==> src/rtl/load_store_unit.sv <==
// Load/store unit between execute and a word-only data memory: sub-word extraction,
// read-modify-write for narrow stores, and splitting of word-crossing accesses.
module load_store_unit #(
   parameter int unsigned ADDR_W         = 8,
   parameter bit          ALLOW_MISALIGN = 1'b1
) (
   input  logic              clk,
   input  logic              rst,
   input  logic              req_valid,
   output logic              req_ready,
   input  logic              req_we,
   input  logic [2:0]        req_funct3,
   input  logic [ADDR_W-1:0] req_addr,
   input  logic [31:0]       req_wdata,
   output logic              resp_valid,
   input  logic              resp_ready,
   output logic [31:0]       resp_rdata,
   output logic              resp_err,
   output logic              mem_read,
   output logic              mem_write,
   output logic [ADDR_W-1:0] mem_add,
   output logic [31:0]       mem_wdata,
   input  logic [31:0]       mem_rdata
);

   localparam int unsigned IDX_W = ADDR_W - 2;

   typedef enum logic [2:0] {IDLE, RD0, RD1, WR0, WR1, RESP} state_t;

   function automatic logic [2:0] size_of(input logic [2:0] f3);
      case (f3[1:0])
         2'd0:    return 3'd1;
         2'd1:    return 3'd2;
         default: return 3'd4;
      endcase
   endfunction

   function automatic logic crosses(input logic [1:0] off, input logic [2:0] n);
      return (3'(off) + n) > 3'd4;
   endfunction

   // Replace n bytes starting at byte off of the two-word window {word1, word0}.
   function automatic logic [63:0] merge(input logic [63:0] w, input logic [1:0] off,
                                         input logic [2:0] n, input logic [31:0] wd);
      logic [63:0] r;
      r = w;
      for (int i = 0; i < 4; i++)
         if (3'(i) < n) r[(int'(off) + i) * 8 +: 8] = wd[i * 8 +: 8];
      return r;
   endfunction

   function automatic logic [31:0] extract(input logic [63:0] w, input logic [1:0] off,
                                           input logic [2:0] f3);
      logic [63:0] s;
      s = w >> {off, 3'b000};
      case (f3)
         3'd0:    return {{24{s[7]}}, s[7:0]};
         3'd1:    return {{16{s[15]}}, s[15:0]};
         3'd2:    return s[31:0];
         3'd4:    return {24'd0, s[7:0]};
         3'd5:    return {16'd0, s[15:0]};
         default: return 32'd0;
      endcase
   endfunction

   state_t            state;
   logic              we_q;
   logic [2:0]        f3_q;
   logic [1:0]        off_q;
   logic [IDX_W-1:0]  w0_q;
   logic [31:0]       wdata_q;
   logic [31:0]       word0;
   logic [31:0]       word1;

   logic [IDX_W-1:0]  req_idx;
   logic [IDX_W-1:0]  w1;
   logic [2:0]        req_n;
   logic [2:0]        nb_q;
   logic              req_legal;
   logic              req_error;
   logic              req_full_sw;
   logic              cross_q;
   logic [63:0]       merged_rd0;
   logic [63:0]       merged_rd1;
   logic [63:0]       merged_buf;

   // Request decode and store-merge candidates for each possible write entry point.
   always_comb begin
      req_idx     = req_addr[ADDR_W-1:2];
      req_n       = size_of(req_funct3);
      req_legal   = req_we ? (req_funct3 <= 3'd2)
                           : (req_funct3 <= 3'd2 || req_funct3 == 3'd4 || req_funct3 == 3'd5);
      req_error   = !req_legal || (crosses(req_addr[1:0], req_n) && !ALLOW_MISALIGN);
      req_full_sw = req_we && (req_funct3[1:0] == 2'd2) && (req_addr[1:0] == 2'd0);
      w1          = w0_q + IDX_W'(1);
      nb_q        = size_of(f3_q);
      cross_q     = crosses(off_q, nb_q);
      merged_rd0  = merge({32'd0, mem_rdata}, off_q, nb_q, wdata_q);
      merged_rd1  = merge({mem_rdata, word0}, off_q, nb_q, wdata_q);
      merged_buf  = merge({word1, word0}, off_q, nb_q, wdata_q);
   end

   // Sequencer; every output is loaded on the edge that enters the state using it.
   always_ff @(posedge clk or posedge rst) begin
      if (rst) begin
         state      <= IDLE;
         req_ready  <= 1'b1;
         resp_valid <= 1'b0;
         resp_err   <= 1'b0;
         resp_rdata <= '0;
         mem_read   <= 1'b0;
         mem_write  <= 1'b0;
         mem_add    <= '0;
         mem_wdata  <= '0;
         we_q       <= 1'b0;
         f3_q       <= '0;
         off_q      <= '0;
         w0_q       <= '0;
         wdata_q    <= '0;
         word0      <= '0;
         word1      <= '0;
      end else begin
         case (state)
            IDLE: if (req_valid) begin
               we_q      <= req_we;
               f3_q      <= req_funct3;
               off_q     <= req_addr[1:0];
               w0_q      <= req_idx;
               wdata_q   <= req_wdata;
               req_ready <= 1'b0;
               if (req_error) begin
                  state      <= RESP;
                  resp_valid <= 1'b1;
                  resp_err   <= 1'b1;
                  resp_rdata <= '0;
               end else if (req_full_sw) begin
                  state     <= WR0;
                  mem_write <= 1'b1;
                  mem_add   <= {req_idx, 2'b00};
                  mem_wdata <= req_wdata;
               end else begin
                  state    <= RD0;
                  mem_read <= 1'b1;
                  mem_add  <= {req_idx, 2'b00};
               end
            end
            RD0: begin
               word0 <= mem_rdata;
               if (cross_q) begin
                  state   <= RD1;
                  mem_add <= {w1, 2'b00};
               end else if (we_q) begin
                  state     <= WR0;
                  mem_read  <= 1'b0;
                  mem_write <= 1'b1;
                  mem_wdata <= merged_rd0[31:0];
               end else begin
                  state      <= RESP;
                  mem_read   <= 1'b0;
                  mem_add    <= '0;
                  resp_valid <= 1'b1;
                  resp_rdata <= extract({32'd0, mem_rdata}, off_q, f3_q);
               end
            end
            RD1: begin
               word1    <= mem_rdata;
               mem_read <= 1'b0;
               if (we_q) begin
                  state     <= WR0;
                  mem_write <= 1'b1;
                  mem_add   <= {w0_q, 2'b00};
                  mem_wdata <= merged_rd1[31:0];
               end else begin
                  state      <= RESP;
                  mem_add    <= '0;
                  resp_valid <= 1'b1;
                  resp_rdata <= extract({mem_rdata, word0}, off_q, f3_q);
               end
            end
            WR0: begin
               if (cross_q) begin
                  state     <= WR1;
                  mem_add   <= {w1, 2'b00};
                  mem_wdata <= merged_buf[63:32];
               end else begin
                  state      <= RESP;
                  mem_write  <= 1'b0;
                  mem_add    <= '0;
                  mem_wdata  <= '0;
                  resp_valid <= 1'b1;
                  resp_rdata <= '0;
               end
            end
            WR1: begin
               state      <= RESP;
               mem_write  <= 1'b0;
               mem_add    <= '0;
               mem_wdata  <= '0;
               resp_valid <= 1'b1;
               resp_rdata <= '0;
            end
            RESP: if (resp_ready) begin
               state      <= IDLE;
               resp_valid <= 1'b0;
               resp_err   <= 1'b0;
               resp_rdata <= '0;
               req_ready  <= 1'b1;
            end
            default: state <= IDLE;
         endcase
      end
   end

endmodule

==> config.mk <==
export PLATFORM = asap7
export DESIGN_NAME = load_store_unit
export DESIGN_NICKNAME = d
export VERILOG_FILES = /design/src/rtl/load_store_unit.sv
export SDC_FILE = /design/constraint.sdc
export NUM_CORES = 1
export LEC_CHECK = 0
export ABC_AREA = 1
export BUFFER_PORTS_ARGS = -buffer_cell BUFx2_ASAP7_75t_R
export CAP_MARGIN = 20
export CORE_ASPECT_RATIO = 1.2
export CORE_UTILIZATION = 45
export CORNER = WC
export DETAILED_ROUTE_END_ITERATION = 10
export GPL_ROUTABILITY_DRIVEN = 0
export HOLD_SLACK_MARGIN = 6.0
export PLACE_DENSITY = 0.68
export SYNTH_ARGS = -nofsm -noshare
export SYNTH_HDL_FRONTEND = slang
export SYNTH_SLANG_ARGS = --single-unit
==> constraint.sdc <==
# times in ps, capacitances in fF
create_clock -name clk -period 2290 [get_ports clk]
set_clock_uncertainty 20 [all_clocks]
set_input_delay 458 -clock clk [delete_from_list [all_inputs] [get_ports clk]]
set_output_delay 458 -clock clk [all_outputs]
set_load 2 [all_outputs]
Word level (Yosys, flattened, before mapping)
Cells that the tools add are included.
W data, S select, Z words.
{"block": "classes", "shift": 10, "order_cmp": 6, "eq_ne": 26, "n_mux": 81, "reduce_logical": 22, "addsub": 9}
{"operator": "$bwmux W64", "count": 12}
{"operator": "$mux W64", "count": 10}
{"operator": "$mux W32", "count": 16}
{"operator": "$pmux W32 S5", "count": 3}
{"operator": "$shift A8 B33 Y64 const A", "count": 4}
{"operator": "$shiftx A8 B33 Y64", "count": 4}
{"operator": "$pmux W32 S6", "count": 1}
{"operator": "$neg A6 Y33", "count": 3}
{"operator": "$shr A64 B5 Y32", "count": 1}
{"operator": "$mux W8", "count": 6}
{"operator": "$pmux W8 S5", "count": 1}
{"operator": "$neg A5 Y33", "count": 1}
{"operator": "$shr A32 B5 Y32", "count": 1}
{"operator": "$ne A2 B2 Y1 const B", "count": 12}
{"operator": "$mux W1", "count": 19}
{"operator": "$eq A3 B3 Y1 const B", "count": 6}
{"operator": "$pmux W3 S6", "count": 1}
{"operator": "$mux W3", "count": 5}
{"operator": "$reduce_and A6 Y1", "count": 2}
{"operator": "$eq A3 B2 Y1 const B", "count": 3}
{"operator": "$reduce_and A4 Y1", "count": 2}
{"operator": "$reduce_and A8 Y1", "count": 1}
{"operator": "$reduce_and A7 Y1", "count": 1}
{"operator": "$add A2 B2 Y3 const B", "count": 2}
{"operator": "other kinds (28)", "count": 37}
{"block": "totals", "ff_bits": 188, "output_inout_bits": 77, "in_bits": 80}

Longest topological paths before layout
Gate-level depths: netlist (run 1).
{"block": "depth", "depth_word": 13, "depth_mapped": 11}

Least setup slack after synthesis (run 1)
Ideal clock, no wire load.
{"block": "synth_timing", "path_kind": "input to register", "startpoint": "input port req_addr[0]", "endpoint": "register mem_wdata[11]", "t_arrival_ps": 755.4, "required_time_ps": 2232.0, "setup_time_ps": 38.0, "cell_stages": 8, "setup_slack_ps": 1476.6, "n_path_buf": 1, "path_cell_list": "NOR2x1 > AND2x2 > AOI21x1 > NOR3x2 > NAND2x2 > BUFx3 > NAND2x1 > OAI21x1"}
{"block": "synth_via", "elab_chain_len": 4}
{"item": "start, declared", "line": "13", "rtl": "input logic [ADDR_W-1:0] req_addr,"}
{"item": "$logic_not A2 Y1", "line": "94", "rtl": "req_full_sw = req_we && (req_funct3[1:0] == 2'd2) && (req_addr[1:0] == 2'd0);"}
{"item": "$logic_and A1 B1 Y1", "line": "94"}
{"item": "$ne A2 B2 Y1 (no source line)"}
{"item": "$reduce_and A7 Y1 (no source line)"}
{"item": "end signal, assigned", "line": "140", "rtl": "mem_wdata <= req_wdata;"}
{"item": "end signal, assigned", "line": "156", "rtl": "mem_wdata <= merged_rd0[31:0];"}
{"item": "end signal, assigned", "line": "172", "rtl": "mem_wdata <= merged_rd1[31:0];"}
{"item": "end, declared", "line": "22", "rtl": "output logic [31:0] mem_wdata,"}
No other way between the ends.
A chain may end at the register's enable or synchronous reset.

Worst setup path after layout (run 1)
{"block": "layout_timing", "startpoint": "input port req_funct3[2]", "endpoint": "register mem_wdata[12]"}
{"block": "layout_via", "elab_chain_len": 6, "elab_cells_between_ends": 8, "cone_classes": "1 x order compare; 3 x eq/ne; 1 x mux; 3 x reduce/logical"}
{"item": "start, declared", "line": "12", "rtl": "input logic [2:0] req_funct3,"}
{"item": "$le A3 B2 Y1 or $eq A3 B3 Y1 (tied branches)", "line": "91, 92"}
{"item": "$logic_or A1 B1 Y1 (2 in series)", "line": "92", "rtl": ": (req_funct3 <= 3'd2 || req_funct3 == 3'd4 || req_funct3 == 3'd5);"}
{"item": "$mux W1 *", "line": "91", "rtl": "req_legal = req_we ? (req_funct3 <= 3'd2)"}
{"item": "$ne A2 B2 Y1 (no source line) *"}
{"item": "$reduce_and A7 Y1 (no source line) *"}
Mark *: on every way between the ends. The rest lies on a longest branch, timed or not.

==> results of run 1 <==
[state kept, by name, summed over array words and instances (netlist names)]
| name | cells |
|---|---|
| mem_wdata | 32 |
| resp_rdata | 32 |
| wdata_q | 32 |
| word0 | 32 |
| word1 | 32 |
| mem_add | 6 |
| w0_q | 6 |
| f3_q | 3 |
| state | 3 |
| off_q | 2 |
| mem_read | 1 |
| mem_write | 1 |
| req_ready | 1 |
| resp_err | 1 |
| resp_valid | 1 |
| we_q | 1 |
[per-layer routing]
metal,global-route usage,vias up
M4,0.0315,134
M3,0.252,1297
M5,0.0334,0
M2,0.298,9316
M7,0,-
M6,0,0
M1,-,5967
[stage by stage]
stage / instance area [µm²] / util / setup slack [ps] / hold slack (ps)
6_report: 235 / 0.508 / 1298 / 65.9
2_1_floorplan: 218 / - / 683 / 61.6
3_3_place_gp: 228 / 0.493 / 1198 / 65.5
3_5_place_dp: 228 / 0.493 / 1191 / 66.1
5_1_grt: 235 / 0.508 / 1270 / 69.8
4_1_cts: 235 / 0.508 / 1305 / 66.0
[worst reg2reg max path, stage delays in order, from the launching register on]
cell and delay, ps:
DFFASRHQNx1 172, NAND3x2 87, INVx2 137, NAND2x1 53, NAND2x1 41, NOR2x1 22
BUFx3 81, NAND2x2 107, BUFx2 136, NOR2x1 73, AOI21x1 24
[placed cells by master (no fill, tap or decap), types with 4 or more instances in the layout]
cell and count:
OAI21x1 152, BUFx3 4, NAND2x2 4, INVx2 7, NOR2x1 226, BUFx8 4, AOI21x1 170, AO21x1 197
NAND3x1 20, AND2x2 43, INVx1 222, TIEHIx1 186, INVx3 6, BUFx16f 16, OR3x1 19, AOI211x1 6
NAND2x1 137, OA21x2 60, AOI22x1 31, AND3x1 62, OAI22x1 25, AO22x1 7, BUFx2 176, DFFASRHQNx1 186
[power by group through the flow]
| stage | Clock, µW | Sequential [µW] | Combinational, µW |
|---|---|---|---|
| CTS | 79.1 | 157 | 434 |
| global route | 81.9 | 159 | 456 |
| detailed placement | 0 | 158 | 433 |
| finish | 78.7 | 157 | 436 |
| global placement | 0 | 158 | 429 |
| floorplan | 0 | 151 | 378 |
[kinds of logic (layout without fill, tap and decap cells)]
kind of cell	Yosys count	after routing	share of synthesized area
buffers and inverters	348	446	0.0940
xor gates and xnor gates	1	1	0.000763
DFF	186	186	0.335
AOI/OAI and AO/OA	649	649	0.338
other	2	188	0.000416
and+or+nand+nor	523	523	0.231
[final timing paths]
path | startpoint | endpoint | slack [ps] | cells after the start
min in group asynchronous | rst | resp_rdata[1] | 351 | 2
worst max-delay path | req_funct3[2] | mem_wdata[12] | 1298 | 11
max in group asynchronous | rst | req_ready | 1517 | 4
worst min-delay path | resp_err | resp_err | 66 | 1
worst max register to register | state[1] | mem_wdata[12] | 1302 | 10
worst min register to register | resp_err | resp_err | 66 | 1
[area by class of cell]
cell class                 count  area, µm²
timing repair buffer         181       13.5
clock buffer                  24       6.25
clock inverter                 8      0.729
inverter                     233       10.4
tie                          188       8.22
tap                          174       5.07
multi-input combinational   1173        120
fill                        2546        227
sequential                   186       70.5
==> qor.csv, run 1 <==
stage,metric,value,unit
timing,min_period,992,ps
pwr,power.internal,334,µW
route,post_drt_wl_per_cell,2.71,µm
route,wl_m2,2.10,mm
global_routing,track_usage,0.126,
timing,timing.final.crit_share,0.433,
pwr,power.share.switching,0.499,
critical_path,path_max_fanout,30,
pwr,power,672,µW
route,vias,16700,
die,die_h,25.7,µm
run_status,status,"complete, no violations",
critical_path,critical_path_class,input port to register,
die,core-area,462,µm²
route,drc,0,
pwr,switching_power,336,µW
synthesis,yosysTopAreaCell,DFFASRHQNx1,
global_routing,grt-ovfl-total,0,
synthesis,syn_inst,1709,
synthesis,yosys_most_used_dff,DFFASRHQNx1,
finish,final_nets,2060,
critical_path,arrival,1047,ps
route,drt_iter0_drc,295,
synthesis,synth_area_per_cell,0.123,µm²
route,m4_length,679,µm
pwr,cellLeakagePower,2.22,µW
critical_path,cpMostUsedCell,NOR2x1,
clock_tree,postCtsSetupRepairBufs,0,
route,top_layer_used,M5,
route,firstDrtPassIters,4,
die,die_width,21.7,µm
clock_tree,cts_root_buffer,BUFx8,
clock_tree,path_clk_slew,20,ps
finish,syn2layout_area_growth,11.6,%
timing,grt_setup_unrepaired,false,
synthesis,yosysWarnings,1,
die,fp-row-count,87,
synthesis,yosysTopAreaCellShare,0.335,
synthesis,async_flop_share,1.00,
route,drt-vias-per-instance,7.71,
global_routing,grt_pass1_vias,14600,
timing,final-hold-violation-count,0,
clock_tree,ctsHoldBuffers,0,
synthesis,synthTopCellsByCount,"INVx1, NOR2x1, AO21x1",
critical_path,end_kind,register,
pwr,power_frac_comb,0.649,
critical_path,path_buf_inv,3,
critical_path,cpMaxStageDelayCell,BUFx2,
timing,max_freq,1010,MHz
synthesis,ys_ff_latch,186,
timing,slew_headroom,0.135,
min_path,hp-class,register to register,
global_routing,grt_first_pass_wirelength,8.78,mm
route,antenna_left,0,
critical_path,critPathLaunchType,input port,
place,dp.cells,2135,
route,wl,5.87,mm
critical_path,cp_data_required_time,2344,ps
critical_path,cp_top_family,simple AND/OR/NAND/NOR gates,
timing,tns,0,ps
clock_tree,clockBufferDepth,2,
synthesis,synth_seq_area_share,0.335,
route,wl_m3,2.90,mm
critical_path,path_cells,BUFx2 -> NOR2x1 -> NOR2x1 -> NAND2x1 -> NAND2x1 -> NOR2x1 -> BUFx3 -> NAND2x2 -> BUFx2 -> NOR2x1 -> AOI21x1,
pwr,seq_power_share,0.234,
clock_tree,cts_tree,built,
place,place_hpwl,4.49,mm
finish,stdcell_count,2167,
pwr,p_per_area,2860,nW/µm²
die,top_level_ports,157,
synthesis,syn-cell-area,210,µm²
die,die-area,558,µm²
synthesis,ys_top_cells_by_area,"DFFASRHQNx1, AOI21x1, NOR2x1, OAI21x1, AO21x1",
place,portBuffers,154,
clock_tree,cts-resized-gates,0,
clock_tree,clock_latency,119,ps
pwr,p_clk_frac,0.117,
finish,drive_gt1_frac,0.171,
finish,n_antenna_cell,0,
timing,tightest_slew,277,ps
clock_tree,numCtsBuffers,17,
clock_tree,cts_sinks,186,
critical_path,cp_slowest_stage_delay,134,ps
pwr,ir_drop,1390,µV
die,start_util,0.455,
synthesis,synthDistinctLibCells,33,
clock_tree,htree_levels,4,
timing,finalSetupViolations,0,
timing,drv_slew,0,
flow_run,max_cap_viol_count,0,
global_routing,grt_max_degree,83,
(Power assumes the default switching activity.)
==> inputs of run 2 (changes only) <==
Clock period 2290 ps to 940 ps, I/O delays scaled along.
==> run 2 against run 1 <==
  * Flip-flop and latch count did not move
  * Final cell count rose by 0.42%
  * Count of clock-buffer cells in the layout fell by 5
  * Critical path depth fell by 3
  * Sequential power rose by 150%
  * Largest power group unchanged
  * Clock power rose by 150%
  * Hold slack got worse by 0.63 ps
  * Utilization rose by 0.25 points
  * Design area rose by 0.48%
  * Global-route usage barely moved
  * Largest cell class unchanged
  * Total power rose by 140%
  * Via count rose by 0.42%
==> qor.csv, run 2 (same netlist as run 1, synthesis figures left out) <==
stage,metric,value,unit,change
run_status,status,"complete, no violations",,unchanged
die,top_level_ports,157,,unchanged
pwr,power.share.switching,0.504,,was 0.499
finish,syn2layout_area_growth,12.1,%,was 11.6%
critical_path,cp_slowest_stage_delay,165,ps,was 134 ps
timing,tightest_slew,284,ps,was 277 ps
pwr,p_per_area,6960,nW/µm²,was 2860 nW/µm²
timing,finalSetupViolations,0,,unchanged
global_routing,track_usage,0.126,,about the same
critical_path,path_max_fanout,29,,was 30
clock_tree,cts-resized-gates,0,,unchanged
route,drt_iter0_drc,285,,was 295
pwr,power.internal,812,µW,was 334 µW
critical_path,end_kind,register,,unchanged
place,dpl_cell_area,228,µm²,about the same
die,die_h,25.7,µm,unchanged
place,place_ws,239,ps,was 1191 ps
place,dp.cells,2144,,"was 2,135"
route,antenna_left,0,,unchanged
critical_path,critPathLaunchType,register,,was input port
route,firstDrtPassIters,5,,was 4
timing,tns,0,ps,unchanged
timing,max_freq,1390,MHz,
clock_tree,cts_sinks,186,,unchanged
pwr,power_frac_comb,0.647,,was 0.649
clock_tree,cts_root_buffer,BUFx8,,unchanged
route,wl_m3,2.94,mm,was 2.90 mm
die,die-area,558,µm²,unchanged
finish,final_nets,2069,,"was 2,060"
place,place_hpwl,4.53,mm,was 4.49 mm
route,wl,5.87,mm,about the same
clock_tree,clockBufferDepth,2,,unchanged
global_routing,grt_max_degree,70,,was 83
timing,fin_ws,221,ps,was 1298 ps
critical_path,critical_path_class,register to register,,was input port to register
timing,grt_setup_unrepaired,false,,unchanged
route,m4_length,614,µm,was 679 µm
finish,stdcell_count,2176,,"was 2,167"
clock_tree,clock_latency,120,ps,was 119 ps
clock_tree,numCtsBuffers,17,,unchanged
critical_path,path_cells,NAND3x2 -> NOR2x1 -> INVx1 -> NAND2x1 -> NOR2x1 -> BUFx3 -> AOI21x1 -> AOI21x1,,was BUFx2 -> NOR2x1 -> NOR2x1 -> NAND2x1 -> NAND2x1 -> NOR2x1 -> BUFx3 -> NAND2x2 -> BUFx2 -> NOR2x1 -> AOI21x1
critical_path,arrival,780,ps,was 1047 ps
flow_run,max_cap_viol_count,0,,unchanged
critical_path,cpMaxStageDelayCell,DFFASRHQNx1,,was BUFx2
finish,layout_commonest_cell,NOR2x1,,unchanged
pwr,cellLeakagePower,2.24,µW,was 2.22 µW
clock_tree,postCtsSetupRepairBufs,0,,unchanged
die,start_util,0.455,,unchanged
route,wl_m2,2.17,mm,was 2.10 mm
timing,drv_slew,0,,unchanged
route,drc,0,,unchanged
pwr,p_clk_frac,0.118,,was 0.117
clock_tree,ctsHoldBuffers,0,,unchanged
die,fp-row-count,87,,unchanged
route,post_drt_wl_per_cell,2.70,µm,was 2.71 µm
route,vias,16800,,"was 16,700"
timing,slew_headroom,0.113,,was 0.135
route,drt-vias-per-instance,7.71,,about the same
global_routing,grt_pass1_vias,14700,,"was 14,600"
timing,timing.final.crit_share,0.765,,
route,top_layer_used,M5,,unchanged
clock_tree,cts_tree,built,,unchanged
die,core-area,462,µm²,unchanged
min_path,hp-class,register to register,,unchanged
pwr,seq_power_share,0.234,,about the same
clock_tree,path_clk_slew,21,ps,was 20 ps
global_routing,grt-ovfl-total,0,,unchanged
finish,final_cell_mix,"NOR2x1, INVx1, AO21x1, DFFASRHQNx1, TIEHIx1",,unchanged
place,portBuffers,154,,unchanged
finish,final_cell_area,236,µm²,was 235 µm²
finish,drive_gt1_frac,0.175,,was 0.171
timing,min_period,719,ps,
clock_tree,htree_levels,4,,unchanged
die,die_width,21.7,µm,unchanged
critical_path,cp_data_required_time,1001,ps,was 2344 ps
timing,final-hold-violation-count,0,,unchanged
global_routing,grt_first_pass_wirelength,8.74,mm,was 8.78 mm
pwr,switching_power,828,µW,was 336 µW
finish,n_antenna_cell,0,,unchanged
pwr,ir_drop,3040,µV,was 1390 µV
finish,final_util,0.511,,was 0.508
run 2: power groups by stage:
| stage | clock, µW | sequential (µW) | combinational [µW] |
|---|---|---|---|
| after floorplan | 0 | 365 | 918 |
| after global placement | 0 | 386 | 1050 |
| after detailed placement | 0 | 387 | 1060 |
| after CTS | 196 | 384 | 1060 |
| after global routing | 201 | 389 | 1110 |
| final | 194 | 385 | 1060 |
run 2: metrics by stage:
stage | power, µW | hold WS, ps
after floorplan | 1280 | 61.6
after global placement | 1430 | 64.8
after detailed placement | 1440 | 67.1
after CTS | 1640 | 66.9
after global routing | 1700 | 68.9
final | 1640 | 65.3
run 2: layout make-up:
type / instances / area [µm²]
tie cells: 188 / 8.22
flip-flops and latches: 186 / 70.5
clock inverters: 13 / 1.56
repair buffers: 190 / 14.3
fillers: 2512 / 226
inverters: 233 / 10.5
well taps: 174 / 5.07
clock buffers: 19 / 5.72
multi-input cells: 1173 / 120
run 2: path summary, 6_finish.rpt:
kind                                      end  startpoint  slack [ps]  cells after the start
worst max-delay path            mem_wdata[10]    state[2]         221                      8
worst min-delay path                 resp_err    resp_err          65                      1
worst max register to register  mem_wdata[10]    state[2]         221                      8
worst min register to register       resp_err    resp_err          65                      1
max in group asynchronous           word1[24]         rst         583                      3
min in group asynchronous            word0[0]         rst          75                      2
run 2: layer usage:
layer | up-vias | global-route usage
M1 | 5985 | -
M2 | 9416 | 0.300
M3 | 1254 | 0.257
M4 | 130 | 0.0262
M5 | 0 | 0.0287
M6 | 0 | 0
M7 | - | 0
run 2: critical path: cells and delay by family (launching register included):
| family | cells | cell delay, ps |
|---|---|---|
| AO/OA/AOI/OAI | 2 | 77 |
| flip-flops | 1 | 165 |
| buffers and inverters | 2 | 150 |
| AND/OR/NAND/NOR | 4 | 229 |
==> inputs of run 3 (changes only) <==
Settings changed: PLACE_DENSITY 0.68 to 0.71.
Clock period 940 ps to 600 ps, I/O delays scaled along.
==> run 3 against run 2 <==
  * Count of clock-buffer cells in the layout increased by 2
  * Sequential power increased by 54%
  * Register-to-register slack got worse by 200 ps
  * Largest power group unchanged
  * Final cell count increased by 1.8%
  * Die area unchanged
  * Design area increased by 2.1%
  * Hold slack got worse by 53 ps
  * Global-route usage increased by 0.45 points
  * Flip-flop and latch count unchanged
  * Sequential share of layout area decreased by 0.63 points
  * Non-clock buffer count increased by 39
==> qor.csv, run 3 (same netlist as run 1, synthesis figures left out) <==
stage,metric,value,unit,change
run_status,status,"complete, no violations",,unchanged
critical_path,cp_data_required_time,684,ps,was 1001 ps
finish,final_cell_mix,"NOR2x1, INVx1, AO21x1, BUFx2",,"was NOR2x1, INVx1, AO21x1, DFFASRHQNx1, TIEHIx1"
min_path,hp-class,input port to register,,was register to register
route,firstDrtPassIters,4,,was 5
finish,n_antenna_cell,0,,unchanged
clock_tree,cts_tree,built,,unchanged
timing,max_freq,1730,MHz,was 1390 MHz
die,top_level_ports,157,,unchanged
clock_tree,postCtsSetupRepairBufs,0,,unchanged
finish,final_util,0.522,,was 0.511
finish,drive_gt1_frac,0.191,,was 0.175
route,post_drt_wl_per_cell,2.73,µm,was 2.70 µm
route,antenna_left,0,,unchanged
timing,finalSetupViolations,0,,unchanged
global_routing,m3_usage,0.271,,was 0.257
critical_path,arrival,661,ps,was 780 ps
pwr,cellLeakagePower,2.33,µW,was 2.24 µW
clock_tree,htree_levels,4,,unchanged
timing,drv_slew,0,,unchanged
pwr,p_per_area,11000,nW/µm²,was 6960 nW/µm²
clock_tree,clockBufferDepth,2,,unchanged
die,core-area,462,µm²,unchanged
timing,tns,0,ps,unchanged
global_routing,grtUsagem4,0.0332,,was 0.0262
clock_tree,cts_root_buffer,BUFx8,,unchanged
global_routing,grt_pass1_vias,15100,,"was 14,700"
clock_tree,clock_latency,119,ps,was 120 ps
flow_run,max_cap_viol_count,0,,unchanged
min_path,hold_start,req_wdata[28],,was resp_err
place,portBuffers,154,,unchanged
critical_path,critical_path_class,register to register,,unchanged
die,die_h,25.7,µm,unchanged
global_routing,top_usage_layer,M2,,unchanged
finish,fillers,2477,,"was 2,512"
place,place_hpwl,4.69,mm,was 4.53 mm
clock_tree,cts_sinks,186,,unchanged
clock_tree,ctsHoldBuffers,0,,unchanged
die,fp-row-count,87,,unchanged
critical_path,end_kind,register,,unchanged
timing,grt_setup_unrepaired,false,,unchanged
clock_tree,path_clk_slew,24,ps,was 21 ps
route,wl,6.04,mm,was 5.87 mm
global_routing,grt_first_pass_wirelength,9.02,mm,was 8.74 mm
finish,final_nets,2108,,"was 2,069"
critical_path,path_max_fanout,36,,was 29
die,start_util,0.455,,unchanged
route,drt_iter0_drc,319,,was 285
clock_tree,numCtsBuffers,17,,unchanged
critical_path,crit_start,state[1],,was state[2]
finish,syn2layout_area_growth,14.5,%,was 12.1%
critical_path,crit-reg2reg-launch,state[1],,was state[2]
global_routing,grt-ovfl-total,0,,unchanged
timing,min_period,577,ps,was 719 ps
timing,slew_headroom,0.243,,was 0.113
route,drt-vias-per-instance,7.70,,was 7.71
timing,final-hold-violation-count,0,,unchanged
critical_path,critPathLaunchType,register,,unchanged
route,drc,0,,unchanged
global_routing,grt_max_degree,77,,was 70
die,die-area,558,µm²,unchanged
global_routing,m2_usage,0.300,,about the same
route,vias,17100,,"was 16,800"
die,die_width,21.7,µm,unchanged
timing,tightest_slew,242,ps,was 284 ps
global_routing,track_usage,0.130,,was 0.126
pwr,ir_drop,4540,µV,was 3040 µV
timing,timing.final.crit_share,0.962,,was 0.765
finish,layout_commonest_cell,NOR2x1,,unchanged
-- run 3: worst paths after layout --
| check | end | slack, ps | depth (start not counted) |
|---|---|---|---|
| min in group asynchronous | word1[2] | 14 | 2 |
| max in group asynchronous | wdata_q[23] | 372 | 3 |
| worst max-delay path | mem_wdata[11] | 23 | 9 |
| worst min-delay path | wdata_q[28] | 13 | 2 |
| worst max register to register | mem_wdata[11] | 23 | 9 |
| worst min register to register | resp_err | 67 | 1 |
-- run 3: area by class of cell --
class | instances | area, µm² | share of cell area
Multi-Input combinational cell | 1173 | 120 | 0.498
Sequential cell | 186 | 70.5 | 0.293
Timing Repair Buffer | 229 | 18.2 | 0.0755
Inverter | 233 | 10.5 | 0.0435
Tie cell | 188 | 8.22 | 0.0342
Clock buffer | 21 | 6.09 | 0.0253
Tap cell | 174 | 5.07 | 0.0211
Clock inverter | 11 | 2.23 | 0.00926
-- run 3: power by group --
group	switching (µW)	internal (µW)	leakage [µW]	total [µW]
clock	132	180	0.152	312
combinational	1090	645	1.75	1730
sequential	101	491	0.426	592
-- run 3: critical path: stages, from the launching register on --
cell	delay, ps
DFFASRHQNx1	115
BUFx2	69
NAND3x2	51
BUFx6f	52
BUFx4	92
NOR2x1	48
OAI21x1	32
AOI21x1	24
NOR2x1	26
OAI21x1	18
-- run 3: layer usage --
metal,share of wire,routed length [µm]
M5,0.026,156
M6,0,0
M2,0.34,2050
M7,0,0
M3,0.51,3050
M4,0.13,781
-- run 3: what timing repair did --
item / in CTS / in global routing
resized for setup: 0 / 2
hold endpoints to repair: 0 / 0
endpoints found under the setup margin: 0 / 2
-- run 3: metrics by stage --
stage / cells / total power, µW / setup slack [ps] / hold WS (ps) / instance area, µm²
floorplan: 1895 / 2010 / 80.9 / 61.6 / 218
global placement: 2183 / 2290 / 39.5 / 65.6 / 232
detailed placement: 2183 / 2310 / 31.5 / 67.8 / 232
CTS: 2215 / 2620 / 21.3 / 8.62 / 241
global route: 2215 / 2730 / 13.5 / 7.65 / 241
finish: 2215 / 2640 / 22.9 / 12.6 / 241
